This run uses the ASAP7 PDK with modified .lib files. The gates' delay, capacitance and power values were changed, so the results differ from those of the original ASAP7. The other PDK files (.lef, .gds, wire RC) are unchanged.

**config.mk**
```make
export PLATFORM = asap7
export DESIGN_NAME = prime_scan_ctrl
export DESIGN_NICKNAME = d
export VERILOG_FILES = /design/src/rtl/prime_scan_ctrl_pkg.sv /design/src/rtl/prime_scan_ctrl_hit_counter.sv /design/src/rtl/prime_scan_ctrl.sv
export SDC_FILE = /design/constraint.sdc
export NUM_CORES = 1
export LEC_CHECK = 0
export ABC_AREA = 1
export BUFFER_PORTS_ARGS = -buffer_cell BUFx2_ASAP7_75t_R
export CORE_UTILIZATION = 40
export CORNER = TC
export DETAILED_ROUTE_END_ITERATION = 6
export SETUP_SLACK_MARGIN = 30.0
export SLEW_MARGIN = 5
export SYNTH_ARGS = -nofsm -noshare
export SYNTH_HDL_FRONTEND = slang
export SYNTH_SLANG_ARGS = --single-unit
export TC_NLDM_LIB_FILES = /design/modified/asap7sc7p5t_AO_RVT_TT_nldm_211120.lib /design/modified/asap7sc7p5t_INVBUF_RVT_TT_nldm_220122.lib /design/modified/asap7sc7p5t_OA_RVT_TT_nldm_211120.lib /design/modified/asap7sc7p5t_SIMPLE_RVT_TT_nldm_211120.lib /design/modified/asap7sc7p5t_SEQ_RVT_TT_nldm_220123.lib
```
**constraint.sdc**
```tcl
# times in ps, capacitances in fF
create_clock -name clk -period 730 [get_ports clk]
set_input_delay 73 -clock clk [delete_from_list [all_inputs] [get_ports clk]]
set_output_delay 73 -clock clk [all_outputs]
set_load 10 [all_outputs]
```
**src/rtl/prime_scan_ctrl_pkg.sv**
```systemverilog
// Shared constants for the prime/multiple range scanner: widths, flag indices
// and the controller state encoding.
package prime_scan_ctrl_pkg;

  localparam int NUM_W = 4;
  localparam int CNT_W = 5;
  localparam int MUL_N = 5;

  // Bit positions of the indicator's multiple flags within is_mul.
  localparam int MUL11 = 4;
  localparam int MUL7  = 3;
  localparam int MUL5  = 2;
  localparam int MUL3  = 1;
  localparam int MUL1  = 0;

  typedef enum logic [1:0] {
    ST_IDLE = 2'd0,
    ST_SCAN = 2'd1,
    ST_DONE = 2'd2
  } state_t;

endpackage

```
**src/rtl/prime_scan_ctrl_hit_counter.sv**
```systemverilog
// Saturation-free hit counter with synchronous clear and count enable;
// sized by the caller so that a full scan can never overflow it.
module hit_counter #(
  parameter int CNT_W = 5
) (
  input  logic             clk,
  input  logic             reset,
  input  logic             clear,
  input  logic             enable,
  output logic [CNT_W-1:0] count
);

  always_ff @(posedge clk) begin
    if (reset || clear) begin
      count <= '0;
    end else if (enable) begin
      count <= count + CNT_W'(1);
    end
  end

endmodule

```
**src/rtl/prime_scan_ctrl.sv**
```systemverilog
// Walks cur_num from lo to hi (inclusive), one value per clock, and counts
// the prime and multiple flags the downstream indicator returns for each value.
module prime_scan_ctrl #(
  parameter int NUM_W = prime_scan_ctrl_pkg::NUM_W,
  parameter int CNT_W = prime_scan_ctrl_pkg::CNT_W,
  parameter int MUL_N = prime_scan_ctrl_pkg::MUL_N
) (
  input  logic                   clk,
  input  logic                   reset,
  input  logic                   start,
  input  logic [NUM_W-1:0]       lo,
  input  logic [NUM_W-1:0]       hi,
  output logic [NUM_W-1:0]       cur_num,
  input  logic                   is_prime,
  input  logic [MUL_N-1:0]       is_mul,
  output logic                   busy,
  output logic                   done,
  output logic                   range_err,
  output logic [CNT_W-1:0]       prime_cnt,
  output logic [MUL_N*CNT_W-1:0] mul_cnt,
  output logic [1:0]             state_dbg
);

  import prime_scan_ctrl_pkg::*;

  // Handshake: start is a level request taken only while idle (accept);
  // nothing ever stalls it, and a start raised during SCAN/DONE is discarded.
  state_t           state_q;
  state_t           state_d;
  logic [NUM_W-1:0] hi_q;
  logic             accept;
  logic             scan;

  assign accept = (state_q == ST_IDLE) && start;
  assign scan   = (state_q == ST_SCAN);

  always_ff @(posedge clk) begin
    if (reset) begin
      state_q <= ST_IDLE;
    end else begin
      state_q <= state_d;
    end
  end

  always_comb begin
    state_d = state_q;
    case (state_q)
      ST_IDLE: if (start) state_d = (lo > hi) ? ST_DONE : ST_SCAN;
      ST_SCAN: if (cur_num == hi_q) state_d = ST_DONE;
      ST_DONE: state_d = ST_IDLE;
      default: state_d = ST_IDLE;
    endcase
  end

  // busy/done decode the state register only, so they carry no input paths.
  always_comb begin
    busy      = scan;
    done      = (state_q == ST_DONE);
    state_dbg = state_q;
  end

  // Stopping on the compare with the latched hi keeps cur_num from wrapping at 15.
  always_ff @(posedge clk) begin
    if (reset) begin
      cur_num   <= '0;
      hi_q      <= '0;
      range_err <= 1'b0;
    end else if (accept) begin
      range_err <= (lo > hi);
      if (lo <= hi) begin
        hi_q    <= hi;
        cur_num <= lo;
      end
    end else if (scan && (cur_num != hi_q)) begin
      cur_num <= cur_num + NUM_W'(1);
    end
  end

  hit_counter #(.CNT_W(CNT_W)) u_prime_cnt (
    .clk    (clk),
    .reset  (reset),
    .clear  (accept),
    .enable (scan && is_prime),
    .count  (prime_cnt)
  );

  for (genvar i = 0; i < MUL_N; i++) begin : g_mul
    hit_counter #(.CNT_W(CNT_W)) u_mul_cnt (
      .clk    (clk),
      .reset  (reset),
      .clear  (accept),
      .enable (scan && is_mul[i]),
      .count  (mul_cnt[i*CNT_W +: CNT_W])
    );
  end

endmodule

```
**asap7_excerpts/config.mk**
```make
# Some lines of asap7/config.mk
# The design's config.mk overrides what is set with ?=.
export DONT_USE_CELLS          = *x1p*_ASAP7* *xp*_ASAP7*
export DONT_USE_CELLS          += SDF* ICG*
export IO_PLACER_H             ?= M4
export IO_PLACER_V             ?= M5
export MIN_ROUTING_LAYER       ?= M2
export MIN_CLK_ROUTING_LAYER   ?= M4
export MAX_ROUTING_LAYER       ?= M7
```
**asap7_excerpts/tech.lef**
```lef
# Some lines of asap7/lef/asap7_tech_1x_201209.lef
LAYER M1
  TYPE ROUTING ;
  DIRECTION VERTICAL ;
  PITCH 0.036 ;
  WIDTH 0.018 ;
END M1
LAYER M2
  TYPE ROUTING ;
  DIRECTION HORIZONTAL ;
  WIDTH 0.018 ;
  PITCH 0.045 0.036 ;
END M2
LAYER M3
  TYPE ROUTING ;
  DIRECTION VERTICAL ;
  PITCH 0.036 ;
  WIDTH 0.018 ;
END M3
LAYER M4
  TYPE ROUTING ;
  DIRECTION HORIZONTAL ;
  PITCH 0.048 ;
  WIDTH 0.024 ;
END M4
LAYER M5
  TYPE ROUTING ;
  DIRECTION VERTICAL ;
  PITCH 0.048 ;
  WIDTH 0.024 ;
END M5
LAYER M6
  TYPE ROUTING ;
  DIRECTION HORIZONTAL ;
  PITCH 0.064 ;
  WIDTH 0.032 ;
END M6
LAYER M7
  TYPE ROUTING ;
  DIRECTION VERTICAL ;
  PITCH 0.064 ;
  WIDTH 0.032 ;
  TYPE ROUTING ;
  DIRECTION VERTICAL ;
END M7
# Some lines of asap7/lef/asap7sc7p5t_28_R_1x_220121a.lef
SITE asap7sc7p5t
  CLASS CORE ;
  SIZE 0.054 BY 0.270 ;
END asap7sc7p5t
```
**asap7_excerpts/setRC.tcl**
```tcl
# Some lines of asap7/setRC.tcl
# kohm/um and fF/um, for estimates until the routed wires are extracted.
set_layer_rc -layer M2 -resistance 4.62311E-02 -capacitance 1.84542E-01
set_layer_rc -layer M3 -resistance 3.63251E-02 -capacitance 1.53955E-01
set_layer_rc -layer M4 -resistance 2.03083E-02 -capacitance 1.89434E-01
set_layer_rc -layer M5 -resistance 1.93005E-02 -capacitance 1.71593E-01
set_layer_rc -layer M6 -resistance 1.18619E-02 -capacitance 1.76146E-01
set_layer_rc -layer M7 -resistance 1.25311E-02 -capacitance 1.47030E-01
set_wire_rc -signal -resistance 3.23151E-02 -capacitance 1.73323E-01
set_wire_rc -clock -resistance 5.13971E-02 -capacitance 1.44549E-01
```
**asap7_excerpts/modified/cells.lib**
```liberty
/* modified .lib: these are not the original PDK's values */
/* Excerpt of the modified library that the flow read. It holds, for a selection of cell families,
   the type with the most instances after synthesis of the first run. It also covers part of the
   worst setup path after layout of the first run. Some of that path's arcs have their delay table,
   with only the index points near the path's slews and loads. The other tables are samples, cut to
   their first index points. All files have the units and conditions of the first. Other cells,
   attributes and tables are omitted. */
/* /design/modified/asap7sc7p5t_AO_RVT_TT_nldm_211120.lib (modified) */
library (asap7sc7p5t_AO_RVT_TT_nldm_211120) {
  delay_model : table_lookup;
  capacitive_load_unit (1,ff);
  leakage_power_unit : "1pW";
  time_unit : "1ps";
  voltage_unit : "1V";
  nom_voltage : 0.7;
  lu_table_template (delay_template_7x7_x1) {
    variable_1 : input_net_transition;
    variable_2 : total_output_net_capacitance;
  }
  cell (AO21x1_ASAP7_75t_R) {
    area : 0.08748;
    leakage_power () {
      value : 69.1598;
    }
    pin (Y) {
      direction : output;
      function : "(A1 * A2) + (B)";
      max_capacitance : 46.08;
      timing () {
        related_pin : "A1";
        timing_sense : positive_unate;
        timing_type : combinational;
        cell_rise (delay_template_7x7_x1) {
          index_1 ("5, 10, 20");
          index_2 ("0.72, 1.44");
          values ( \
            "17.6699, 21.1381", \
            "18.844, 22.3105", \
            "21.0007, 24.4709" \
          );
        }
      }
    }
    pin (A1) {
      direction : input;
      capacitance : 0.567145;
    }
    pin (A2) {
      direction : input;
      capacitance : 0.58142;
    }
    pin (B) {
      direction : input;
      capacitance : 0.582152;
    }
  }
}
/* /design/modified/asap7sc7p5t_INVBUF_RVT_TT_nldm_220122.lib (modified) */
library (asap7sc7p5t_INVBUF_RVT_TT_nldm_211120) {
  lu_table_template (delay_template_7x7_x1) {
    variable_1 : input_net_transition;
    variable_2 : total_output_net_capacitance;
  }
  cell (BUFx12f_ASAP7_75t_R) {
    area : 0.26244;
    leakage_power () {
      value : 351.974;
    }
    pin (Y) {
      direction : output;
      function : "A";
      max_capacitance : 368.64;
    }
    pin (A) {
      direction : input;
      capacitance : 3.02232;
    }
  }
  cell (BUFx2_ASAP7_75t_R) {
    area : 0.0729;
    pin (Y) {
      direction : output;
      function : "A";
      max_capacitance : 92.16;
      timing () {
        related_pin : "A";
        timing_sense : positive_unate;
        timing_type : combinational;
        cell_rise (delay_template_7x7_x1) {
          index_1 ("20, 40, 80");
          index_2 ("2.88, 5.76, 11.52, 23.04");
          values ( \
            "36.4864, 45.0952, 61.5471, 94.2612", \
            "44.3872, 53.0857, 69.608, 102.238", \
            "55.0378, 63.7995, 80.4105, 113.118" \
          );
        }
      }
    }
    pin (A) {
      direction : input;
      capacitance : 0.68922;
    }
  }
  cell (INVx1_ASAP7_75t_R) {
    area : 0.04374;
    leakage_power () {
      value : 24.0446;
    }
    pin (Y) {
      direction : output;
      function : "!A";
      max_capacitance : 46.08;
    }
    pin (A) {
      direction : input;
      capacitance : 0.669522;
    }
  }
  cell (INVx4_ASAP7_75t_R) {
    area : 0.08748;
    pin (Y) {
      direction : output;
      function : "!A";
      max_capacitance : 184.32;
      timing () {
        related_pin : "A";
        timing_sense : negative_unate;
        timing_type : combinational;
        cell_fall (delay_template_7x7_x1) {
          index_1 ("40, 80, 160");
          index_2 ("2.88, 5.76");
          values ( \
            "10.6576, 14.6202", \
            "13.874, 19.3588", \
            "17.9096, 25.4158" \
          );
        }
      }
    }
    pin (A) {
      direction : input;
      capacitance : 2.52337;
    }
  }
}
/* /design/modified/asap7sc7p5t_OA_RVT_TT_nldm_211120.lib (modified) */
library (asap7sc7p5t_OA_RVT_TT_nldm_211120) {
  lu_table_template (delay_template_7x7_x1) {
    variable_1 : input_net_transition;
    variable_2 : total_output_net_capacitance;
  }
  cell (OA21x2_ASAP7_75t_R) {
    area : 0.10206;
    leakage_power () {
      value : 65.7941;
    }
    pin (Y) {
      direction : output;
      function : "(A1 * B) + (A2 * B)";
      max_capacitance : 92.16;
      timing () {
        related_pin : "A1";
        timing_sense : positive_unate;
        timing_type : combinational;
        cell_rise (delay_template_7x7_x1) {
          index_1 ("5, 10");
          index_2 ("1.44, 2.88");
          values ( \
            "18.3004, 21.5", \
            "19.6199, 22.8174" \
          );
        }
      }
    }
    pin (A1) {
      direction : input;
      capacitance : 0.599059;
    }
    pin (A2) {
      direction : input;
      capacitance : 0.631682;
    }
    pin (B) {
      direction : input;
      capacitance : 0.618466;
    }
  }
}
/* /design/modified/asap7sc7p5t_SIMPLE_RVT_TT_nldm_211120.lib (modified) */
library (asap7sc7p5t_SIMPLE_RVT_TT_nldm_211120) {
  lu_table_template (delay_template_7x7_x1) {
    variable_1 : input_net_transition;
    variable_2 : total_output_net_capacitance;
  }
  power_lut_template (power_template_7x7_x1) {
    variable_1 : input_transition_time;
    variable_2 : total_output_net_capacitance;
  }
  cell (AND3x1_ASAP7_75t_R) {
    area : 0.08748;
    leakage_power () {
      value : 62.4712;
    }
    pin (Y) {
      direction : output;
      function : "(A * B * C)";
      max_capacitance : 46.08;
      timing () {
        related_pin : "A";
        timing_sense : positive_unate;
        timing_type : combinational;
        cell_rise (delay_template_7x7_x1) {
          index_1 ("5, 10, 20");
          index_2 ("0.72, 1.44");
          values ( \
            "25.4077, 29.7953", \
            "26.9108, 31.3533", \
            "30.2355, 34.5503" \
          );
        }
      }
      internal_power () {
        related_pin : "C";
        rise_power (power_template_7x7_x1) {
          index_1 ("5, 10, 20");
          index_2 ("0.72, 1.44, 2.88");
          values ( \
            "0.107688, 0.112385, 0.117434", \
            "0.104147, 0.108629, 0.113708", \
            "0.0989259, 0.102993, 0.105516" \
          );
        }
      }
    }
    pin (A) {
      direction : input;
      capacitance : 0.86694;
    }
    pin (B) {
      direction : input;
      capacitance : 0.812932;
    }
    pin (C) {
      direction : input;
      capacitance : 0.811866;
    }
  }
  cell (NAND2x1_ASAP7_75t_R) {
    area : 0.08748;
    leakage_power () {
      value : 71.1637;
    }
    pin (Y) {
      direction : output;
      function : "(!A) + (!B)";
      max_capacitance : 46.08;
      timing () {
        related_pin : "A";
        timing_sense : negative_unate;
        timing_type : combinational;
        cell_rise (delay_template_7x7_x1) {
          index_1 ("5, 10, 20");
          index_2 ("0.72, 1.44");
          values ( \
            "13.6978, 17.6105", \
            "15.9621, 20.0033", \
            "20.7909, 24.7559" \
          );
        }
      }
    }
    pin (A) {
      direction : input;
      capacitance : 1.15851;
    }
    pin (B) {
      direction : input;
      capacitance : 1.15869;
    }
  }
  cell (NOR2x1_ASAP7_75t_R) {
    area : 0.08748;
    leakage_power () {
      value : 41.0314;
    }
    pin (Y) {
      direction : output;
      function : "(!A * !B)";
      max_capacitance : 46.08;
      internal_power () {
        related_pin : "B";
        rise_power (power_template_7x7_x1) {
          index_1 ("5, 10");
          index_2 ("0.72, 1.44, 2.88");
          values ( \
            "0.248608, 0.253481, 0.256982", \
            "0.240727, 0.248224, 0.250303" \
          );
        }
      }
    }
    pin (A) {
      direction : input;
      capacitance : 1.39189;
    }
    pin (B) {
      direction : input;
      capacitance : 1.41388;
    }
  }
  cell (NOR2x2_ASAP7_75t_R) {
    area : 0.1458;
    pin (Y) {
      direction : output;
      function : "(!A * !B)";
      max_capacitance : 92.16;
      timing () {
        related_pin : "B";
        timing_sense : negative_unate;
        timing_type : combinational;
        cell_rise (delay_template_7x7_x1) {
          index_1 ("10, 20, 40, 80");
          index_2 ("2.88, 5.76, 11.52");
          values ( \
            "14.9331, 21.6335, 34.7197", \
            "18.5716, 25.2737, 38.4626", \
            "23.775, 32.4208, 45.9795", \
            "30.7764, 42.5358, 60.3683" \
          );
        }
      }
    }
    pin (A) {
      direction : input;
      capacitance : 2.6838;
    }
    pin (B) {
      direction : input;
      capacitance : 2.85065;
    }
  }
  cell (OR3x1_ASAP7_75t_R) {
    area : 0.08748;
    leakage_power () {
      value : 47.4175;
    }
    pin (Y) {
      direction : output;
      function : "(A) + (B) + (C)";
      max_capacitance : 46.08;
      timing () {
        related_pin : "A";
        timing_sense : positive_unate;
        timing_type : combinational;
        cell_rise (delay_template_7x7_x1) {
          index_1 ("5, 10");
          index_2 ("0.72, 1.44");
          values ( \
            "17.2961, 21.2745", \
            "19.4745, 23.4454" \
          );
        }
      }
    }
    pin (A) {
      direction : input;
      capacitance : 0.579679;
    }
    pin (B) {
      direction : input;
      capacitance : 0.542001;
    }
    pin (C) {
      direction : input;
      capacitance : 0.542281;
    }
  }
  cell (XOR2x2_ASAP7_75t_R) {
    area : 0.16038;
    leakage_power () {
      value : 107.683;
    }
    pin (Y) {
      direction : output;
      function : "(A * !B) + (!A * B)";
      max_capacitance : 92.16;
      timing () {
        related_pin : "A";
        timing_sense : positive_unate;
        timing_type : combinational;
        when : "!B";
        cell_rise (delay_template_7x7_x1) {
          index_1 ("5, 10, 20");
          index_2 ("1.44, 2.88, 5.76");
          values ( \
            "21.5015, 25.1481, 31.3977", \
            "22.6275, 26.2716, 32.5211", \
            "24.7153, 28.3424, 34.5701" \
          );
        }
      }
    }
    pin (A) {
      direction : input;
      capacitance : 0.884004;
    }
    pin (B) {
      direction : input;
      capacitance : 0.93315;
    }
  }
}
/* /design/modified/asap7sc7p5t_SEQ_RVT_TT_nldm_220123.lib (modified) */
library (asap7sc7p5t_SEQ_RVT_TT_nldm_220123) {
  lu_table_template (delay_template_7x7) {
    variable_1 : input_net_transition;
    variable_2 : total_output_net_capacitance;
  }
  power_lut_template (passive_power_template_7x1) {
    variable_1 : input_transition_time;
  }
  cell (DFFHQNx1_ASAP7_75t_R) {
    area : 0.2916;
    leakage_power () {
      value : 149.329;
    }
    pin (QN) {
      direction : output;
      function : "IQN";
      max_capacitance : 46.08;
      timing () {
        related_pin : "CLK";
        timing_sense : non_unate;
        timing_type : rising_edge;
        cell_rise (delay_template_7x7) {
          index_1 ("20, 40, 80, 160");
          index_2 ("2.88, 5.76, 11.52");
          values ( \
            "65.3335, 78.7734, 102.644", \
            "70.7963, 84.2319, 108.116", \
            "78.3035, 91.7436, 115.623", \
            "88.527, 101.974, 125.846" \
          );
        }
      }
    }
    pin (CLK) {
      direction : input;
      capacitance : 0.617157;
      internal_power () {
        when : "(!D * !QN)";
        fall_power (passive_power_template_7x1) {
          index_1 ("5, 10, 20");
          values ( \
            "0.539407, 0.536181, 0.530636" \
          );
        }
      }
    }
    pin (D) {
      direction : input;
      capacitance : 0.726469;
    }
    ff (IQN,IQNN) {
      clocked_on : "CLK";
      next_state : "!D";
    }
  }
}
```
Results with the modified .lib:
The excerpt's cells in the synthesized netlist of the first run.
Instances and area: INVx1 (count 46, area of all instances 2.012 um^2); DFFHQNx1 (count 41, area of all instances 11.956 um^2); AND3x1 (count 31, area of all instances 2.712 um^2); NOR2x1 (count 28, area of all instances 2.449 um^2); AO21x1 (count 19, area of all instances 1.662 um^2); OA21x2 (count 18, area of all instances 1.837 um^2); XOR2x2 (count 9, area of all instances 1.443 um^2); NAND2x1 (count 9, area of all instances 0.787 um^2); OR3x1 (count 6, area of all instances 0.525 um^2); NOR2x2 (count 2, area of all instances 0.292 um^2); INVx4 (count 2, area of all instances 0.175 um^2); BUFx12f (count 1, area of all instances 0.262 um^2); BUFx2 (count 1, area of all instances 0.073 um^2); other types (14) (count 58, area of all instances 6.721 um^2); total (count 271, area of all instances 32.907 um^2).

Cell delays on the worst setup path of the routed design of the first run. Loads are pin plus wire capacitance. Wire resistance can move a delay away from a plain table lookup.

Path kind: register -> output. Clock arrival at the launching flip-flop: 88.8 ps.

Arcs: DFFHQNx1 (pins CLK->QN, edges rise->rise, input wire delay 0.0 ps, input transition 63.5 ps, load 11.45 fF, cell delay 111.8 ps); INVx4 (pins A->Y, edges rise->fall, input wire delay 0.9 ps, input transition 113.8 ps, load 5.56 fF, cell delay 21.3 ps); NOR2x2 (pins B->Y, edges fall->rise, input wire delay 0.3 ps, input transition 26.5 ps, load 9.04 fF, cell delay 34.7 ps); BUFx2 (pins A->Y, edges rise->rise, input wire delay 1.5 ps, input transition 61.2 ps, load 10.40 fF, cell delay 71.2 ps).

Arrival: 332.0 ps. Required time: 657.0 ps. Setup slack: 325.0 ps.

Results with the modified .lib:
==> flow_summary_export.csv, run 1 <==
group,metric,value,unit
status,status,"finished, final reports clean",
pwr,power_leakage,18.8,nW
critical_path,worstPathMaxFanout,9,
clocking,cts_made_buffers,5,
timing,maxSlewViolCount,0,
layout,drive_above_1_share,0.343,
critical_path,r2r_cells,5,
clocking,cts_setup_buffers,0,
layout,nets,345,
clocking,clkLatencyLatePin,91,ps
timing,fmaxAchievable,2470,MHz
synthesis,synth_cells,271,
run,drv_cap,0,
die,start_util,0.410,
drt,wire_per_inst,1.48,um
layout,multi_input_area,17.8,sq um
hold_path,hold_path_depth,4,
die,num_rows,33,
place,place.gp.congestion,0.523,
drt,vias_per_cell,5.75,
clocking,ctsHoldBuffers,0,
clocking,cts-resized-gates,0,
clocking,cts_sinks,41,
die,dieArea,123,sq um
critical_path,arrival,332,ps
global_routing,grt_overflow_total,0,
timing,min_period_over_period,0.555,
layout,final_common_cell,"BUFx2",
timing,hold_violations,0,
drt,wirelength,583,um
synthesis,avgSynthCellArea,0.121,sq um
clocking,cts_tree,"done",
drt,via_count,2273,
global_routing,track_usage,0.0605,
clocking,cts.htree.levels,2,
hold_path,worstHoldStart,"hi[0]",
critical_path,worstReg2RegEnd,"g_mul[3].u_mul_cnt.count[0]",
critical_path,r2r-start,"state_dbg[1]",
die,core-area,80.4,sq um
layout,final_util,0.482,
timing,clock_skew,10.3,ps
synthesis,syn_area,32.9,sq um
critical_path,cp-end-kind,"primary output",
drt,first_iter_violations,18,
die,die_h,11.1,um
synthesis,netlist-cell-type-count,27,
layout,area.growth.synth_to_final,17.6,%
clocking,clock-root-buffer,"BUFx2",
timing,rsz0062_at_grt,"no",
synthesis,synth-simple-area-share,0.238,
place,place_inst,387,
clocking,cts.clk_slew.worst_paths,64,ps
pwr,vdd_drop_max,0.856,mV
pwr,pwr_density_cell,3940,nW/um^2
synthesis,synth-seq-cells,41,
timing,tns,0,ps
critical_path,required,657,ps
layout,final_cell_mix,"60 x BUFx2, 47 x INVx1, 41 x DFFHQNx1",
die,io_pins,56,
layout,seqCellArea,12.0,sq um
synthesis,synthAdderAreaFrac,0,
synthesis,synthXorXnorAreaFrac,0.0585,
synthesis,synth_compound_area_frac,0.244,
synthesis,ys_seq_area_frac,0.363,
layout,antenna_cells,0,
critical_path,r2r_slack,379,ps
hold_path,min_to,"hi_q[0]",
timing,slew_headroom,0.644,
timing,whs,18.7,ps
timing,period_needed,405,ps
global_routing,grt_start_max_net_pins,20,
synthesis,synth_comb_area_leader,"compound AO/OA/AOI/OAI gates",
drt,firstDrtPassIters,2,
place,dp_hpwl,459,um
hold_path,hold_path_class,"input pin to flop",
die,die_w,11.1,um
layout,fillers,467,
critical_path,critPathKind,"flop to primary output",
drt,drc,0,
synthesis,yosysWarnings,1,
timing,finalSetupViolCount,0,
timing,tightest_slew,114,ps
global_routing,grt_pass1_wl,962,um
place,io_buffers,55,
clocking,clk_path_buf_depth,2,
drt,final_antenna_net_count,0,
global_routing,grt_pass1_vias,2165,
layout,instances_no_fill,395,
synthesis,synth_fp_nets,288,
critical_path,worstSetupStartpointType,"flop",
-- worst max-delay path, stage by stage, from the launching register on --
cell and delay [ps]:
DFFHQNx1 112, INVx4 21, NOR2x2 35, BUFx2 71
-- registers in the layout, summed over array words and instances, names as in the netlist --
register               flops
u_prime_cnt.count          5
g_mul.u_mul_cnt.count     25
hi_q                       4
range_err                  1
cur_num                    4
state_dbg                  2
-- cell type report --
cell class	count	area share
repair buffers	55	0.104
clock buffers	5	0.00942
inverters	53	0.0640
multi-input cells	172	0.460
well taps	66	0.0497
clock inverters	3	0.00490
flip-flops and latches	41	0.309
-- where the power goes --
part / switching [mW] / internal, mW
Sequential: 0.00417 / 0.0668
Clock: 0.0269 / 0.00723
Combinational: 0.0331 / 0.0140
Total: 0.0642 / 0.0881
-- metrics by stage --
stage	setup slack [ps]	power (mW)	cell area, sq um
after floorplan	437	0.115	32.9
after global placement	392	0.121	38.2
after detailed placement	387	0.121	38.2
after CTS	321	0.154	38.7
after global routing	309	0.158	38.7
final	325	0.152	38.7
-- metal layers --
metal,GRT usage,routed length (um),vias to the layer above
M1,-,-,987
M3,0.113,270,91
M7,0,0,-
M6,0,0,0
M5,0.0242,22,0
M4,0.0246,44,27
M2,0.135,245,1168
-- logic make-up (layout without fill, tap and decap cells) --
kind of cell | count (synthesis) | in the layout
DFF | 41 | 41
xor gates and xnor gates | 12 | 12
and+or+nand+nor | 87 | 87
AOI/OAI and AO/OA | 73 | 73
buffers and inverters | 58 | 116
-- worst max path at each step --
stage	from	endpoint	slack (ps)	cells past startpoint
after global placement	state_dbg[1]	u_prime_cnt.count[0]	392	5
after CTS	state_dbg[1]	busy	321	3
final	state_dbg[1]	busy	325	3
after detailed placement	state_dbg[1]	g_mul[0].u_mul_cnt.count[0]	387	5
after floorplan	state_dbg[1]	cur_num[2]	437	8
after global routing	state_dbg[1]	busy	309	3
-- synthesized netlist by cell type --
library cell / number / area share
INVx1: 46 / 0.061
AOI211x1: 4 / 0.021
INVx4: 2 / 0.0053
BUFx2: 1 / 0.0022
AND3x1: 31 / 0.082
BUFx12f: 1 / 0.0080
INVx2: 5 / 0.0089
OR2x2: 1 / 0.0027
XOR2x2: 9 / 0.044
BUFx6f: 1 / 0.0044
NAND2x1: 9 / 0.024
OA211x2: 1 / 0.0035
AO21x1: 19 / 0.051
BUFx3: 1 / 0.0027
OA21x2: 18 / 0.056
NOR2x1: 28 / 0.074
OAI22x1: 1 / 0.0044
DFFHQNx1: 41 / 0.36
OR3x1: 6 / 0.016
BUFx4f: 1 / 0.0035
NOR2x2: 2 / 0.0089
AOI21x1: 18 / 0.064
OAI21x1: 10 / 0.035
AND3x4: 1 / 0.0062
XNOR2x2: 3 / 0.015
AOI22x1: 2 / 0.0089
AND2x2: 9 / 0.024
Note: power is estimated with default switching activity, not from simulation.
==> run 2, diff against run 1 <==
--- a/config.mk
+++ b/config.mk
@@ -10,6 +10,7 @@
 export CORE_UTILIZATION = 40
 export CORNER = TC
 export DETAILED_ROUTE_END_ITERATION = 6
+export PLACE_DENSITY = 0.65
 export SETUP_SLACK_MARGIN = 30.0
 export SLEW_MARGIN = 5
 export SYNTH_ARGS = -nofsm -noshare
==> constraint.sdc (replaced) <==
# times in ps, capacitances in fF
create_clock -name clk -period 335 [get_ports clk]
set_input_delay 33.5 -clock clk [delete_from_list [all_inputs] [get_ports clk]]
set_output_delay 33.5 -clock clk [all_outputs]
set_load 10 [all_outputs]
Results with the modified .lib:
==> run 2 against run 1 <==
Global-route usage down 0.086 points; die area is the same; hold slack lost 14 ps; sequential power up 120%; critical endpoint is now done.
==> flow_summary_export.csv, run 2 (synthesized netlist as in run 1, its figures left out) <==
group,metric,value,unit
critical_path,required,302,ps
die,core-area,80.4,sq um
layout,final_common_cell,"BUFx2",
timing,whs,4.76,ps
timing,period_needed,303,ps
die,die_h,11.1,um
timing,min_period_over_period,0.906,
drt,wl_m2,249,um
clocking,cts_tree,"done",
layout,regMostFlops,"g_mul.u_mul_cnt.count",
place,place.gp.congestion,0.531,
clocking,cts.clk_slew.worst_paths,66,ps
drt,first_iter_violations,33,
drt,firstDrtPassIters,3,
die,die_w,11.1,um
critical_path,arrival,270,ps
layout,largest_reg_flops,25,
place,io_buffers,55,
global_routing,grt_overflow_total,0,
timing,rsz0062_at_grt,"yes",
timing,clock_skew,9.22,ps
clocking,clk_path_buf_depth,2,
clocking,cts_sinks,41,
timing,fmaxAchievable,3300,MHz
clocking,cts.htree.levels,2,
layout,reg_top3,"g_mul.u_mul_cnt.count (25), u_prime_cnt.count (5)",
pwr,vdd_drop_max,2.42,mV
timing,tightest_slew,77.9,ps
layout,antenna_cells,0,
global_routing,track_usage,0.0596,
die,num_rows,33,
hold_path,hold_path_class,"input pin to flop",
timing,slew_headroom,0.757,
global_routing,grt_pass1_wl,946,um
pwr,pwr_density_cell,8400,nW/um^2
die,io_pins,56,
timing,hold_violations,0,
status,status,"finished, final reports clean",
timing,maxSlewViolCount,0,
drt,vias_per_cell,5.75,
timing,tns,0,ps
drt,final_antenna_net_count,0,
die,start_util,0.410,
place,dp_hpwl,459,um
clocking,clock-root-buffer,"BUFx2",
clocking,cts_made_buffers,5,
global_routing,grt_start_max_net_pins,18,
layout,area.growth.synth_to_final,25.0,%
clocking,clkLatencyLatePin,88,ps
layout,fillers,444,
drt,wirelength,606,um
drt,via_count,2409,
pwr,power_leakage,20.4,nW
drt,wire_per_inst,1.45,um
layout,drive_above_1_share,0.399,
timing,finalSetupViolCount,0,
die,dieArea,123,sq um
layout,nets,369,
global_routing,grt_pass1_vias,2162,
drt,wl_m3,284,um
run,drv_cap,0,
drt,wl_m4,48,um
critical_path,critPathKind,"flop to primary output",
critical_path,cp-end-kind,"primary output",
drt,routed.top_layer,"M5",
layout,final_cell_mix,"68 x BUFx2, 46 x INVx1, 39 x DFFHQNx1",
critical_path,worstPathMaxFanout,5,
drt,drc,0,
critical_path,worstSetupStartpointType,"flop",
[run 2: routing by layer]
metal / GRT usage / up-vias
M4: 0.0230 / 29
M1: - / 1035
M2: 0.133 / 1236
M7: 0 / -
M3: 0.113 / 109
M6: 0 / 0
M5: 0.0225 / 0
[run 2: what timing repair did]
item / 4_1_cts / 5_1_grt
setup buffers: 3 / 6
pin swaps: 0 / 0
gates resized for setup: 11 / 3
hold buffers: 7 / 4
gates cloned: 0 / 2
endpoints found under the setup margin: 3 / 12
hold endpoints to repair: 7 / 4
[run 2: area by class of cell]
class / instances / area (sq um) / share of cell area
timing repair buffer: 79 / 6.34 / 0.154
inverter: 53 / 2.48 / 0.0603
clock inverter: 3 / 0.190 / 0.00461
multi-input combinational: 172 / 17.8 / 0.434
tap: 66 / 1.92 / 0.0468
sequential: 41 / 12.0 / 0.291
clock buffer: 5 / 0.365 / 0.00886
[run 2: worst paths after layout]
| path | start | to | slack [ps] | cells after the start |
|---|---|---|---|---|
| worst max-delay path | state_dbg[1] | done | 32 | 3 |
| worst min register to register | hi_q[2] | hi_q[2] | 57 | 1 |
| worst min-delay path | is_mul[4] | g_mul[4].u_mul_cnt.count[0] | 5 | 4 |
| worst max register to register | state_dbg[1] | g_mul[2].u_mul_cnt.count[3] | 37 | 5 |
[run 2: through the flow]
| stage | std cells | instance area, sq um | utilization | worst slack, ps | total power [mW] |
|---|---|---|---|---|---|
| final | 419 | 41.1 | 0.512 | 31.6 | 0.346 |
| after global routing | 419 | 41.1 | 0.512 | 20.5 | 0.357 |
| after CTS | 407 | 40.0 | 0.498 | 21.4 | 0.341 |
| after detailed placement | 389 | 38.4 | 0.478 | 51.5 | 0.266 |
| after global placement | 389 | 38.4 | 0.478 | 55.3 | 0.266 |
| after floorplan | 271 | 32.9 | - | 41.5 | 0.251 |
[run 2: report_power, final]
| part | leakage (nW) | switching, mW | total [mW] | internal [mW] |
|---|---|---|---|---|
| Sequential | 5.94 | 0.00796 | 0.154 | 0.146 |
| Combinational | 14.2 | 0.0777 | 0.118 | 0.0405 |
| Clock | 0.231 | 0.0579 | 0.0735 | 0.0155 |
| Total | 20.4 | 0.144 | 0.346 | 0.202 |
[run 2: worst max-delay path, cell delays in order, from the launching register on]
cell and delay (ps):
DFFHQNx2 86, BUFx6f 43, NOR2x2 16, BUFx6f 37
==> run 3, diff against run 2 <==
--- a/config.mk
+++ b/config.mk
@@ -10,7 +10,6 @@
 export CORE_UTILIZATION = 40
 export CORNER = TC
 export DETAILED_ROUTE_END_ITERATION = 6
-export PLACE_DENSITY = 0.65
 export SETUP_SLACK_MARGIN = 30.0
 export SLEW_MARGIN = 5
 export SYNTH_ARGS = -nofsm -noshare
==> constraint.sdc (replaced) <==
# times in ps, capacitances in fF
create_clock -name clk -period 300 [get_ports clk]
set_input_delay 30 -clock clk [delete_from_list [all_inputs] [get_ports clk]]
set_output_delay 30 -clock clk [all_outputs]
set_load 10 [all_outputs]
Results with the modified .lib:
==> run 3 against run 2 <==
The flow now finishes with violations (setup timing); die area unchanged; core utilization increased by 4.2 points; combinational power increased by 27%; register-to-register slack got worse by 39 ps; power increased by 16%; sequential share of layout area decreased by 2.3 points; non-clock buffer count increased by 15; clock skew decreased by 0.070 ps; wire length increased by 2.6%; critical path type is now flop to flop; largest cell class unchanged.
==> flow_summary_export.csv, run 3 (synthesized netlist as in run 1, its figures left out) <==
group,metric,value,unit
status,status,"complete, but fails checks",
status,violations,"setup timing",
die,die_w,11.1,um
place,place.gp.congestion,0.524,
global_routing,grt_start_max_net_pins,13,
pwr,p_comb_frac,0.373,
global_routing,grt_pass1_vias,2352,
critical_path,worst_path_largest_cell_delay,83,ps
timing,layout_setup_ws,-1.89,ps
drt,wl_m2,239,um
place,place_inst,392,
pwr,p_sw,0.165,mW
clocking,clkLatencyLatePin,89,ps
drt,routed.top_layer,"M5",
layout,area.growth.synth_to_final,35.4,%
critical_path,arrival,376,ps
layout,fillers,453,
pwr,intPower,0.237,mW
critical_path,r2r_cells,5,
timing,fmaxAchievable,3310,MHz
drt,drc,0,
hold_path,hold_path_depth,3,
pwr,clockPowerShare,0.204,
timing,hold_violations,0,
layout,final_cell_mix,"40 x BUFx2, 40 x DFFHQNx1, 36 x INVx1",
pwr,p_seq_frac,0.423,
drt,wl_m3,311,um
global_routing,grt_pass1_wl,1010,um
pwr,pwr_density_cell,9020,nW/um^2
layout,seqCellArea,12.0,sq um
drt,final_antenna_net_count,0,
critical_path,cp-end-kind,"flop",
die,io_pins,56,
timing,finalSetupViolCount,4,
timing,whs,2.20,ps
clocking,clk_path_buf_depth,2,
layout,nets,385,
critical_path,crit_slowest_cell,"DFFHQNx2",
drt,wirelength,622,um
timing,period_needed,302,ps
drt,via_count,2463,
clocking,cts.clk_slew.worst_paths,65,ps
die,die_h,11.1,um
timing,tightest_slew,72.2,ps
drt,first_iter_violations,63,
drt,wire_per_inst,1.43,um
run,drv_cap,0,
pwr,sw_frac_of_total,0.411,
global_routing,grt_overflow_total,0,
die,num_rows,33,
timing,slew_headroom,0.774,
global_routing,track_usage,0.0634,
place,dp_hpwl,470,um
layout,drive_above_1_share,0.472,
critical_path,worstPathMaxFanout,7,
clocking,cts_sinks,41,
hold_path,hold_path_class,"input pin to flop",
critical_path,critPathKind,"flop to flop",
critical_path,worstSetupStartpointType,"flop",
drt,firstDrtPassIters,3,
die,start_util,0.410,
drt,vias_per_cell,5.66,
critical_path,required,374,ps
pwr,vdd_drop_max,2.75,mV
clocking,cts_made_buffers,5,
timing,maxSlewViolCount,0,
clocking,clock-root-buffer,"BUFx2",
timing,min_period_over_period,1.01,
drt,wl_m4,47,um
layout,instances_no_fill,435,
clocking,cts.htree.levels,2,
layout,reg_top3,"g_mul.u_mul_cnt.count (25), u_prime_cnt.count (5)",
layout,regMostFlops,"g_mul.u_mul_cnt.count",
die,dieArea,123,sq um
timing,clock_skew,9.15,ps
layout,multi_input_area,18.2,sq um
pwr,finalPower,0.402,mW
layout,antenna_cells,0,
pwr,power_leakage,24.4,nW
die,core-area,80.4,sq um
critical_path,path_cells,"BUFx3 -> AND3x4 -> NOR2x2 -> BUFx6f -> AND3x1",
layout,largest_reg_flops,25,
clocking,cts_tree,"done",
timing,rsz0062_at_grt,"yes",
place,io_buffers,55,
-- run 3: timing repair --
action,in CTS,in global routing
hold buffers,8,4
gates cloned,1,1
endpoints found under the hold margin,8,4
resized for setup,41,45
setup endpoints to repair,57,67
pin swaps,4,5
setup buffers,19,2
-- run 3: critical path, delay by kind of cell, from the launching register on --
kind / cells / cell delay (ps)
flops: 1 / 83
simple gates: 3 / 111
buf+inv: 2 / 88
-- run 3: through the flow --
stage	setup WS [ps]	util	instance area [sq um]	setup TNS (ps)
after global routing	-12.2	0.554	44.5	-88.9
after floorplan	19.1	-	33.0	0
after detailed placement	22.3	0.483	38.8	0
final	-1.89	0.554	44.5	-5.70
after CTS	-3.38	0.532	42.8	-4.36
after global placement	25.7	0.483	38.8	0
-- run 3: metal layers --
metal  global-route usage  up-vias
M7                      0        -
M6                      0        0
M5                 0.0246        0
M4                 0.0243       31
M3                  0.128       96
M2                  0.133     1269
M1                      -     1067
-- run 3: power groups by stage --
stage                     Clock (mW)  Sequential, mW  Combinational (mW)
after detailed placement           0           0.179               0.121
final                         0.0819           0.170               0.150
after floorplan                    0           0.177               0.104
after CTS                     0.0836           0.170               0.145
after global placement             0           0.178               0.121
after global routing          0.0880           0.171               0.156
-- run 3: final timing paths --
kind         slack, ps         start                          end
max                 -2  state_dbg[0]  g_mul[2].u_mul_cnt.count[1]
min                  2         reset                 state_dbg[0]
max reg2reg         -2  state_dbg[0]  g_mul[2].u_mul_cnt.count[1]
min reg2reg         57       hi_q[1]                      hi_q[1]
-- run 3: cell type report --
cell class / instances / share of cell area
timing repair inverter: 1 / 0.00164
clock inverter: 3 / 0.00426
tap: 66 / 0.0432
sequential: 41 / 0.269
multi-input combinational: 172 / 0.408
inverter: 53 / 0.0596
clock buffer: 5 / 0.00818
timing repair buffer: 94 / 0.207
